--- src/rtl/uart_cmd_ctrl.sv ---
// uart_cmd_ctrl: parses UART write/read register frames and returns read data to the UART transmitter
module uart_cmd_ctrl #(
  parameter int DATA_WIDTH = 8,
  parameter int ADDR_WIDTH = 4,
  parameter int RD_TIMEOUT = 15
) (
  input  logic                  CLK,
  input  logic                  RST,
  input  logic [DATA_WIDTH-1:0] RX_P_DATA,
  input  logic                  RX_D_VLD,
  output logic [ADDR_WIDTH-1:0] RF_ADDR,
  output logic                  RF_WR_EN,
  output logic [DATA_WIDTH-1:0] RF_WR_DATA,
  output logic                  RF_RD_EN,
  input  logic [DATA_WIDTH-1:0] RF_RD_DATA,
  input  logic                  RF_RD_VLD,
  output logic [DATA_WIDTH-1:0] TX_P_DATA,
  output logic                  TX_D_VLD,
  input  logic                  TX_BUSY,
  output logic                  CMD_ERR
);
  localparam int CW = $clog2(RD_TIMEOUT + 1);
  localparam logic [DATA_WIDTH-1:0] OP_WR = DATA_WIDTH'(8'hAA);
  localparam logic [DATA_WIDTH-1:0] OP_RD = DATA_WIDTH'(8'hBB);
  localparam logic [2:0] IDLE    = 3'd0;
  localparam logic [2:0] WR_ADDR = 3'd1;
  localparam logic [2:0] WR_DATA = 3'd2;
  localparam logic [2:0] RD_ADDR = 3'd3;
  localparam logic [2:0] RD_REQ  = 3'd4;
  localparam logic [2:0] RD_WAIT = 3'd5;
  localparam logic [2:0] TX_SEND = 3'd6;
  logic [2:0]            state_q, state_d;
  logic [ADDR_WIDTH-1:0] addr_q, addr_d;
  logic [DATA_WIDTH-1:0] wdat_q, wdat_d, tdat_q, tdat_d;
  logic [CW-1:0]         cnt_q, cnt_d;
  logic                  wr_en_q, wr_en_d, rd_en_q, rd_en_d, tx_vld_q, tx_vld_d, err_q, err_d;
  always_comb begin
    state_d  = state_q;
    addr_d   = addr_q;
    wdat_d   = wdat_q;
    tdat_d   = tdat_q;
    cnt_d    = cnt_q;
    wr_en_d  = 1'b0;
    rd_en_d  = 1'b0;
    tx_vld_d = 1'b0;
    // bytes arriving while a read is in flight are dropped and flagged
    err_d    = RX_D_VLD && (state_q == RD_REQ || state_q == RD_WAIT || state_q == TX_SEND);
    case (state_q)
      IDLE: if (RX_D_VLD) begin
        state_d = (RX_P_DATA == OP_WR) ? WR_ADDR : (RX_P_DATA == OP_RD) ? RD_ADDR : IDLE;
        err_d   = (RX_P_DATA != OP_WR) && (RX_P_DATA != OP_RD);
      end
      WR_ADDR: if (RX_D_VLD) begin
        addr_d  = RX_P_DATA[ADDR_WIDTH-1:0];
        state_d = WR_DATA;
      end
      WR_DATA: if (RX_D_VLD) begin
        wdat_d  = RX_P_DATA;
        wr_en_d = 1'b1;
        state_d = IDLE;
      end
      RD_ADDR: if (RX_D_VLD) begin
        addr_d  = RX_P_DATA[ADDR_WIDTH-1:0];
        state_d = RD_REQ;
      end
      RD_REQ: begin
        rd_en_d = 1'b1;
        cnt_d   = '0;
        state_d = RD_WAIT;
      end
      RD_WAIT: if (RF_RD_VLD) begin
        tdat_d  = RF_RD_DATA;
        state_d = TX_SEND;
      end else if (cnt_q == CW'(RD_TIMEOUT - 1)) begin
        err_d   = 1'b1;
        state_d = IDLE;
      end else begin
        cnt_d = cnt_q + CW'(1);
      end
      TX_SEND: if (!TX_BUSY) begin
        tx_vld_d = 1'b1;
        state_d  = IDLE;
      end
      default: state_d = IDLE;
    endcase
  end
  always_ff @(posedge CLK or negedge RST) begin
    if (!RST) begin
      state_q  <= IDLE;
      addr_q   <= '0;
      wdat_q   <= '0;
      tdat_q   <= '0;
      cnt_q    <= '0;
      wr_en_q  <= 1'b0;
      rd_en_q  <= 1'b0;
      tx_vld_q <= 1'b0;
      err_q    <= 1'b0;
    end else begin
      state_q  <= state_d;
      addr_q   <= addr_d;
      wdat_q   <= wdat_d;
      tdat_q   <= tdat_d;
      cnt_q    <= cnt_d;
      wr_en_q  <= wr_en_d;
      rd_en_q  <= rd_en_d;
      tx_vld_q <= tx_vld_d;
      err_q    <= err_d;
    end
  end
  assign RF_ADDR    = addr_q;
  assign RF_WR_EN   = wr_en_q;
  assign RF_WR_DATA = wdat_q;
  assign RF_RD_EN   = rd_en_q;
  assign TX_P_DATA  = tdat_q;
  assign TX_D_VLD   = tx_vld_q;
  assign CMD_ERR    = err_q;
endmodule

--- config.mk ---
export PLATFORM = asap7
export DESIGN_NAME = uart_cmd_ctrl
export DESIGN_NICKNAME = d
export VERILOG_FILES = /design/src/rtl/uart_cmd_ctrl.sv
export SDC_FILE = /design/constraint.sdc
export NUM_CORES = 1
export LEC_CHECK = 0
export BUFFER_PORTS_ARGS = -buffer_cell BUFx2_ASAP7_75t_R
export CAP_MARGIN = 40
export CORE_UTILIZATION = 48
export CORNER = BC
export CTS_BUF_LIST = BUFx16f_ASAP7_75t_R
export DETAILED_ROUTE_END_ITERATION = 10
export PLACE_DENSITY_LB_ADDON = 0.2
export SLEW_MARGIN = 20
export SYNTH_ARGS = -nofsm -noshare
export SYNTH_HDL_FRONTEND = slang
export SYNTH_SLANG_ARGS = --single-unit
--- constraint.sdc ---
# times in ps, capacitances in fF
create_clock -name CLK -period 180 [get_ports CLK]
set_clock_uncertainty 15 [all_clocks]
set_input_delay 27 -clock CLK [delete_from_list [all_inputs] [get_ports CLK]]
set_output_delay 27 -clock CLK [all_outputs]
set_load 1 [all_outputs]
==> flow_summary.yaml, run 1 <==
run_status:
  status: "complete, no violations"
placement:
  place_congestion: 0.487
  place_inst: 294
  dp_hpwl_um: 322
  portBuffers: 44
  place_area_sq_um: 29.3
sta:
  timing.fmax_mhz: 5580
  fin_setup_tns_ps: 0
  rsz0062_at_grt: "yes"
  tightest_slew_ps: 101
  hold_viol: 0
  slew_headroom_pct: 68.5
  setup_violations: 0
  fin_hold_ws_ps: 0.309
  period_share_pct: 99.6
  slew_viol_final: 0
  period_minus_slack_ps: 179
synthesis:
  async_flop_share_pct: 100
  netlist.area_leader.share_pct: 52.2
  yosys.area.top_type: "DFFASRHQNx1"
  synth_seq_cells: 31
  synth_common_cells: "34 x INVx1, 31 x DFFASRHQNx1, 26 x AO21x1"
  synth_flop_cell: "DFFASRHQNx1"
  avgSynthCellArea_sq_um: 0.139
  seq_area_frac_synth_pct: 52.2
  ys_warn_count: 1
  synth_area_sq_um: 22.5
  ys_top_cells_by_area: "DFFASRHQNx1 52%, AO21x1 10%, INVx1 6.6%"
  yosysUniqueCellTypes: 26
  yosysMostFrequentCell: "INVx1"
  syn_inst: 162
global_route:
  first_global_vias: 1688
  overflow: 0
  use_m2_pct: 15.6
  grtUsageTotal_pct: 7.34
  grtUsagem4_pct: 2.50
  grt_pass1_wl_um: 733
  grtUsagem3_pct: 14.4
  grt_max_degree: 32
  busiest_layer: "M2"
clock_network:
  cts_made_buffers: 5
  cts_root_buffer: "BUFx16f"
  htree_num_levels: 2
  clk_pin_slew_ps: 7
  clock_latency_ps: 31
  cts_tree: "built"
  cts_sinks: 31
  cts_buffer_depth: 2
setup_path:
  cp_max_fo: 4
  end_kind: "register"
  cp.required_ps: 190
  crit_type: "register to register"
  r2r_end: "cnt_q[3]$_DFFE_PN0P_"
  arrival_ps: 189
  critPathLaunchType: "register"
  reg2reg_depth: 6
  reg2reg_from: "state_q[0]$_DFFE_PN0P_"
  reg2reg_slack_ps: 0.7
power_and_ir_drop:
  power.total_uw: 1320
  ir_drop_mv: 10.1
  p_seq_share_pct: 33.7
  switchingPower_uw: 413
  power_density_nw_per_um2: 41300
  pwr-share-comb_pct: 38.5
  internal_power_uw: 911
  clockPowerShare_pct: 27.8
  p_leak_uw: 0.0163
  p_sw_share_pct: 31.2
final_layout:
  drive_gt1_share_pct: 36.1
  fillCellCount: 244
  fin_area_sq_um: 32.0
  area_growth_pct: 42.2
  nets: 284
  antenna_cells: 0
  fin_cells: 313
routing:
  drtIter0Drc: 18
  avgRoutedWirePerCell_um: 1.41
  routed_via_density: 5.62
  drt-pass1-iter-count: 2
  wl_um: 440
  drc: 0
  final_antenna_net_count: 0
  via_count: 1760
floorplanning:
  rows: 25
  die_h_um: 8.85
  io_pins: 45
  start_util_pct: 49.0
  dieArea_sq_um: 78.3
  core_sq_um: 45.9
  die_x_um: 8.85
worst_hold_path:
  min_from: "RX_P_DATA[0]"
  min_path_cells: 2
  hp-class: "input port to register"
  hold_end: "RF_ADDR[0]$_DFFE_PN0P_"
run:
  cap_violations: 0
metrics by stage:
stage	setup WS (ps)	util [%]
CTS	0.257	69.4
finish	0.664	69.7
detailed placement	1.45	63.9
global placement	2.49	63.9
global route	-3.17	69.7
floorplan	-5.43	-
critical path: stages (launching register included):
cell and delay (ps):
DFFASRHQNx1 54, INVx4 11, AND4x2 28, BUFx6f 14, AOI21x1 11, AO21x1 18
AO32x1 21
flip-flops by register name, indices dropped and copies added, names as in the netlist:
name        flops
CMD_ERR         1
RF_ADDR         4
RF_RD_EN        1
RF_WR_DATA      8
RF_WR_EN        1
TX_D_VLD        1
TX_P_DATA       8
cnt_q           4
state_q         3
how the worst max path moves through the flow:
stage	end	from	cells after the start	slack [ps]
after global routing	state_q[2]$_DFFE_PN0P_	state_q[0]$_DFFE_PN0P_	6	-3
after detailed placement	state_q[2]$_DFFE_PN0P_	state_q[0]$_DFFE_PN0P_	6	1
after CTS	TX_P_DATA[0]$_DFFE_PN0P_	state_q[0]$_DFFE_PN0P_	5	0.3
final	cnt_q[3]$_DFFE_PN0P_	state_q[0]$_DFFE_PN0P_	6	0.7
after floorplan	state_q[2]$_DFFE_PN0P_	state_q[0]$_DFFE_PN0P_	6	-5
after global placement	cnt_q[1]$_DFFE_PN0P_	state_q[1]$_DFFE_PN0P_	5	2
cells by family (layout without fill, tap and decap cells):
| kind of cell | after synthesis | in the layout | synth area share, % |
|---|---|---|---|
| and+or+nand+nor | 44 | 44 | 17.9 |
| other | 1 | 31 | 0.194 |
| buffers and inverters | 45 | 116 | 11.2 |
| xor gates and xnor gates | 1 | 1 | 0.712 |
| DFF | 31 | 31 | 52.2 |
| AOI/OAI and AO/OA | 40 | 40 | 17.9 |
timing repair:
action | in CTS | in global routing
setup buffers | 1 | 1
gates resized for setup | 0 | 2
pin swaps | 0 | 2
setup endpoints to repair | 1 | 19
endpoints found under the hold margin | 13 | 0
hold buffers | 10 | 0
placed cells by master, fill, tap and decap left out, drive strengths merged:
cell type  Yosys  routed
AOI221         1       1
AND3          12      12
AO21          28      28
OA211          1       1
NAND2          3       3
XNOR2          1       1
OR4            2       2
NOR2          16      16
AND5           2       2
AO32           2       2
OR3            1       1
AND2           3       3
OA21           3       3
BUF            8      77
OA31           1       1
AOI21          4       4
DFFASRHQN     31      31
INV           37      39
AND4           5       5
TIEHI          1      31
layout make-up:
class                      instances  area (sq um)  area share (%)
tap                               50          1.46            4.55
multi-input combinational         85          8.28            25.9
clock inverter                     2         0.117           0.364
tie                               31          1.36            4.23
inverter                          37          1.72            5.37
timing repair buffer              72          5.74            17.9
sequential                        31          11.8            36.7
clock buffer                       5          1.60            5.01
power by group through the flow:
| stage | Combinational (uW) | Clock, uW | Sequential (uW) |
|---|---|---|---|
| 2_1_floorplan | 336 | 0 | 435 |
| 3_3_place_gp | 488 | 0 | 448 |
| 3_5_place_dp | 490 | 0 | 448 |
| 4_1_cts | 500 | 371 | 446 |
| 5_1_grt | 538 | 378 | 451 |
| 6_report | 510 | 368 | 446 |
routing by layer:
layer  vias to the layer above  wire length (um)  share of wire [%]
M7                           -                 0                  0
M6                           0                 0                  0
M5                           0                21                4.8
M4                          31                37                8.4
M3                          98               216                 49
M2                         941               165                 38
M1                         690                 -                  -
Note: power is estimated with default switching activity, not from simulation.
==> run 2, diff against run 1 <==
Settings changed: HOLD_SLACK_MARGIN from default to 2.0.
==> run 2 against run 1 <==
Compared with the run above:
- clock-buffer cell count is the same
- clock power about the same
- combinational power hardly changed
- sequential share of layout area down 0.083 points
- non-clock buffer count grew 1
- cell area is 0.23% higher
- final cell count up 0.32%
- setup slack better by 0.17 ps
- critical path type unchanged
==> flow_summary.yaml, run 2 (synthesis gave the netlist of run 1 again) <==
setup_path:
  cp_max_fo: 4
  arrival_ps: 189
  cp.required_ps: 190
  end_kind: "register"
  critPathLaunchType: "register"
  crit_type: "register to register"
  crit_start: "state_q[0]$_DFFE_PN0P_"
  reg2reg_depth: 6
  reg2reg_slack_ps: 0.8
  reg2reg_from: "state_q[0]$_DFFE_PN0P_"
  r2r_end: "cnt_q[3]$_DFFE_PN0P_"
  worstSetupEndpoint: "cnt_q[3]$_DFFE_PN0P_"
sta:
  hold_viol: 0
  setup_violations: 0
  slew_viol_final: 0
  tightest_slew_ps: 101
  layout_setup_ws_ps: 0.831
  rsz0062_at_grt: "yes"
  period_minus_slack_ps: 179
  fin_hold_ws_ps: 3.12
  slew_headroom_pct: 68.5
  period_share_pct: 99.5
  timing.fmax_mhz: 5580
clock_network:
  cts_made_buffers: 5
  clk_pin_slew_ps: 8
  htree_num_levels: 2
  cts_sinks: 31
  cts_buffer_depth: 2
  cts_tree: "built"
  cts_root_buffer: "BUFx16f"
  clock_latency_ps: 31
power_and_ir_drop:
  p_leak_uw: 0.0163
  ir_drop_mv: 10.1
  power_density_nw_per_um2: 41300
global_route:
  grt_pass1_wl_um: 733
  first_global_vias: 1694
  overflow: 0
  grtUsageTotal_pct: 7.34
  grt_max_degree: 32
final_layout:
  multi_input_area_sq_um: 8.28
  layout_commonest_cell: "BUFx2"
  area_growth_pct: 42.5
  seqCellArea_sq_um: 11.8
  nets: 285
  fillCellCount: 244
  drive_gt1_share_pct: 36.4
  final_cell_mix: "55 x BUFx2, 34 x INVx1, 31 x DFFASRHQNx1, 31 x TIEHIx1, 26 x AO21x1"
  antenna_cells: 0
routing:
  via_count: 1762
  drt-pass1-iter-count: 2
  wl_um: 440
  avgRoutedWirePerCell_um: 1.40
  drtIter0Drc: 10
  wl_m4_um: 37
  final_antenna_net_count: 0
  drc: 0
  dr_wl_m3_um: 215
  routed_via_density: 5.61
  wl_m2_um: 165
placement:
  portBuffers: 44
  dp_hpwl_um: 322
  dp_slack_ps: 1.45
  place_congestion: 0.487
floorplanning:
  rows: 25
  die_h_um: 8.85
  start_util_pct: 49.0
  core_sq_um: 45.9
  io_pins: 45
  dieArea_sq_um: 78.3
  die_x_um: 8.85
run:
  cap_violations: 0
run_status:
  status: "complete, no violations"
worst_hold_path:
  hp-class: "input port to register"
run 2: cell types whose count changed in the layout (fill, tap and decap cells not counted):
cell	before	now
BUFx2	54	55
run 2: timing repair:
action / CTS / global route
gates cloned: 0 / 0
endpoints found under the setup margin: 1 / 19
gates resized for setup: 0 / 2
hold endpoints to repair: 45 / 0
hold buffers: 11 / 0
setup buffers: 1 / 1
pin swaps: 0 / 2
run 2: metrics by stage:
step / area (sq um) / TNS (ps) / cells / power [uW] / util, %
6_report: 32.1 / 0 / 314 / 1320 / 69.9
5_1_grt: 32.1 / -13.0 / 314 / 1370 / 69.9
4_1_cts: 31.9 / 0 / 313 / 1320 / 69.6
3_5_place_dp: 29.3 / 0 / 294 / 939 / 63.9
3_3_place_gp: 29.3 / 0 / 294 / 936 / 63.9
2_1_floorplan: 23.9 / -15.3 / 192 / 771 / -
run 2: critical path: stages (launching register included):
cell and delay (ps):
DFFASRHQNx1 54, INVx4 11, AND4x2 28, BUFx6f 14, AOI21x1 11, AO21x1 18, AO32x1 21
run 2: worst min path at each step:
stage / start / endpoint / depth (start not counted)
finish: RF_RD_DATA[1] / TX_P_DATA[1]$_DFFE_PN0P_ / 3
global placement: RX_P_DATA[7] / RF_WR_DATA[7]$_DFFE_PN0P_ / 2
global route: RF_RD_DATA[6] / TX_P_DATA[6]$_DFFE_PN0P_ / 3
CTS: RF_RD_DATA[7] / TX_P_DATA[7]$_DFFE_PN0P_ / 3
detailed placement: RX_P_DATA[7] / RF_WR_DATA[7]$_DFFE_PN0P_ / 2
floorplan: RST / CMD_ERR$_DFF_PN0_ / 0
run 2: layout make-up:
| type | instances | share of cell area [%] |
|---|---|---|
| flip-flops and latches | 31 | 36.6 |
| multi-input cells | 85 | 25.8 |
| repair buffers | 73 | 18.1 |
| inverters | 37 | 5.36 |
| clock buffers | 5 | 5.00 |
| well taps | 50 | 4.54 |
| tie cells | 31 | 4.22 |
| clock inverters | 2 | 0.363 |
run 2: where the power goes:
group	total (uW)	internal (uW)	switching [uW]	leakage, uW
combinational	510	278	232	0.0112
clock	368	255	113	0.00170
sequential	446	378	67.9	0.00342
run 2: metal layers:
metal  vias to the layer above  share of wire [%]  track usage (%)
M4                          31                8.4             2.50
M5                           0                4.8             3.35
M2                         939                 38             15.6
M6                           0                  0                0
M3                         100                 49             14.4
M1                         692                  -                -
M7                           -                  0                0
==> run 3, diff against run 2 <==
Settings changed: CORE_MARGIN from default to 0.5.
==> run 3 against run 2 <==
Compared with the run above:
- the flow now finishes with violations (negative setup slack)
- highest routed layer unchanged
- critical path depth stayed put
- sequential share of layout area is 0.20 points lower
- maximum frequency is 2.2% lower
- global-route usage is 2.3 points higher
- first-iteration DRC count is 20% higher
- combinational power is 2% higher
- worst hold slack better by 0.49 ps
==> flow_summary.yaml, run 3 (synthesis gave the netlist of run 1 again) <==
sta:
  tightest_slew_ps: 101
  layout_setup_ws_ps: -3.16
  setup_violations: 2
  rsz0062_at_grt: "yes"
  timing.fmax_mhz: 5460
  slew_viol_final: 0
  period_minus_slack_ps: 183
  period_share_pct: 102
  slew_headroom_pct: 68.4
  hold_viol: 0
final_layout:
  fin_area_sq_um: 32.3
  final_cell_mix: "55 x BUFx2, 34 x INVx1, 31 x DFFASRHQNx1, 31 x TIEHIx1, 26 x AO21x1"
  antenna_cells: 0
  drive_gt1_share_pct: 38.1
  area_growth_pct: 43.3
  nets: 286
  layout_commonest_cell: "BUFx2"
setup_path:
  arrival_ps: 185
  cp_max_fo: 6
  cp.required_ps: 182
  cp_slowest_cell: "DFFASRHQNx1"
  crit_buf_inv: 2
  path_delay_family: "flip-flops"
  critPathLaunchType: "register"
  end_kind: "register"
  max_stage_delay_ps: 54
  crit_type: "register to register"
  crit_chain: "INVx4 > AND4x2 > AOI221x1 > BUFx6f > AOI21x1 > AO21x2"
floorplanning:
  rows: 25
  io_pins: 45
  die_h_um: 7.85
  core_sq_um: 45.9
  start_util_pct: 49.0
  dieArea_sq_um: 61.6
  die_x_um: 7.85
routing:
  routed_via_density: 5.64
  via_count: 1777
  dr_wl_m3_um: 211
  drtIter0Drc: 12
  avgRoutedWirePerCell_um: 1.36
  wl_um: 429
  wl_m4_um: 47
  final_antenna_net_count: 0
  wl_m2_um: 152
  drt-pass1-iter-count: 2
  drc: 0
placement:
  portBuffers: 44
  place_area_sq_um: 29.1
  place_congestion: 0.486
  dp_hpwl_um: 306
global_route:
  grt_max_degree: 32
  grtUsageTotal_pct: 9.66
  overflow: 0
  first_global_vias: 1716
  grt_pass1_wl_um: 726
power_and_ir_drop:
  power_density_nw_per_um2: 41300
  internal_power_uw: 916
  p_leak_uw: 0.0163
  clockPowerShare_pct: 27.7
  pwr-share-comb_pct: 39.1
  ir_drop_mv: 11.5
  p_seq_share_pct: 33.1
  p_sw_share_pct: 31.2
  power.total_uw: 1330
  switchingPower_uw: 415
clock_network:
  htree_num_levels: 2
  cts_tree: "built"
  clock_latency_ps: 30
  cts_sinks: 31
  clk_pin_slew_ps: 7
  cts_root_buffer: "BUFx16f"
  cts_buffer_depth: 2
  cts_made_buffers: 5
run_status:
  status: "complete, but fails checks"
  violations: "negative setup slack"
worst_hold_path:
  hp-class: "input port to register"
run:
  cap_violations: 0
## run 3: final timing paths
| kind | from | slack [ps] | cells after the start | to |
|---|---|---|---|---|
| worst min register to register | TX_P_DATA[5]$_DFFE_PN0P_ | 33 | 2 | TX_P_DATA[5]$_DFFE_PN0P_ |
| min in group asynchronous | RST | 8 | 2 | RF_WR_DATA[7]$_DFFE_PN0P_ |
| max in group asynchronous | RST | 120 | 2 | TX_P_DATA[3]$_DFFE_PN0P_ |
| worst min-delay path | RF_RD_DATA[1] | 4 | 3 | TX_P_DATA[1]$_DFFE_PN0P_ |
| worst max-delay path | state_q[0]$_DFFE_PN0P_ | -3 | 6 | state_q[2]$_DFFE_PN0P_ |
| worst max register to register | state_q[0]$_DFFE_PN0P_ | -3 | 6 | state_q[2]$_DFFE_PN0P_ |
## run 3: layout make-up
class	count	area, sq um
Clock inverter	2	0.117
Sequential cell	31	11.8
Tap cell	50	1.46
Inverter	37	1.72
Timing Repair Buffer	74	5.85
Clock buffer	5	1.60
Fill cell	270	13.6
Tie cell	31	1.36
Multi-Input combinational cell	85	8.43
## run 3: power by group through the flow
stage | combinational [uW] | clock (uW) | sequential [uW]
global route | 547 | 383 | 446
CTS | 522 | 373 | 441
global placement | 492 | 0 | 447
finish | 521 | 369 | 441
floorplan | 336 | 0 | 435
detailed placement | 495 | 0 | 448
## run 3: routing by layer
layer	vias up	track usage, %	part of all wire, %
M7	-	0	0
M6	0	0	0
M5	0	3.83	4.2
M4	36	3.08	11
M3	121	19.3	49
M2	926	21.1	35
M1	694	-	-
## run 3: repair_timing
item	CTS	global route
cloned	0	0
pin swaps	1	1
setup endpoints to repair	12	11
gates resized for setup	3	2
hold buffers	11	0
endpoints found under the hold margin	44	0
setup buffers	4	0
## run 3: worst reg2reg max path, stage by stage (launching register included)
cell         delay, ps
DFFASRHQNx1         54
INVx4               12
AND4x2              31
AOI221x1            16
BUFx6f              20
AOI21x1              9
AO21x2              13
## run 3: stage by stage
step	setup TNS, ps	setup WS, ps	utilization, %	hold WS (ps)	cells
after CTS	-1.77	-1.77	70.2	3.02	315
after global routing	-12.1	-5.81	70.3	2.45	315
after global placement	-22.7	-4.26	63.4	28.1	293
after floorplan	-15.3	-5.43	-	-4.90	192
after detailed placement	-43.4	-5.54	63.4	27.9	293
final	-3.50	-3.16	70.3	3.61	315
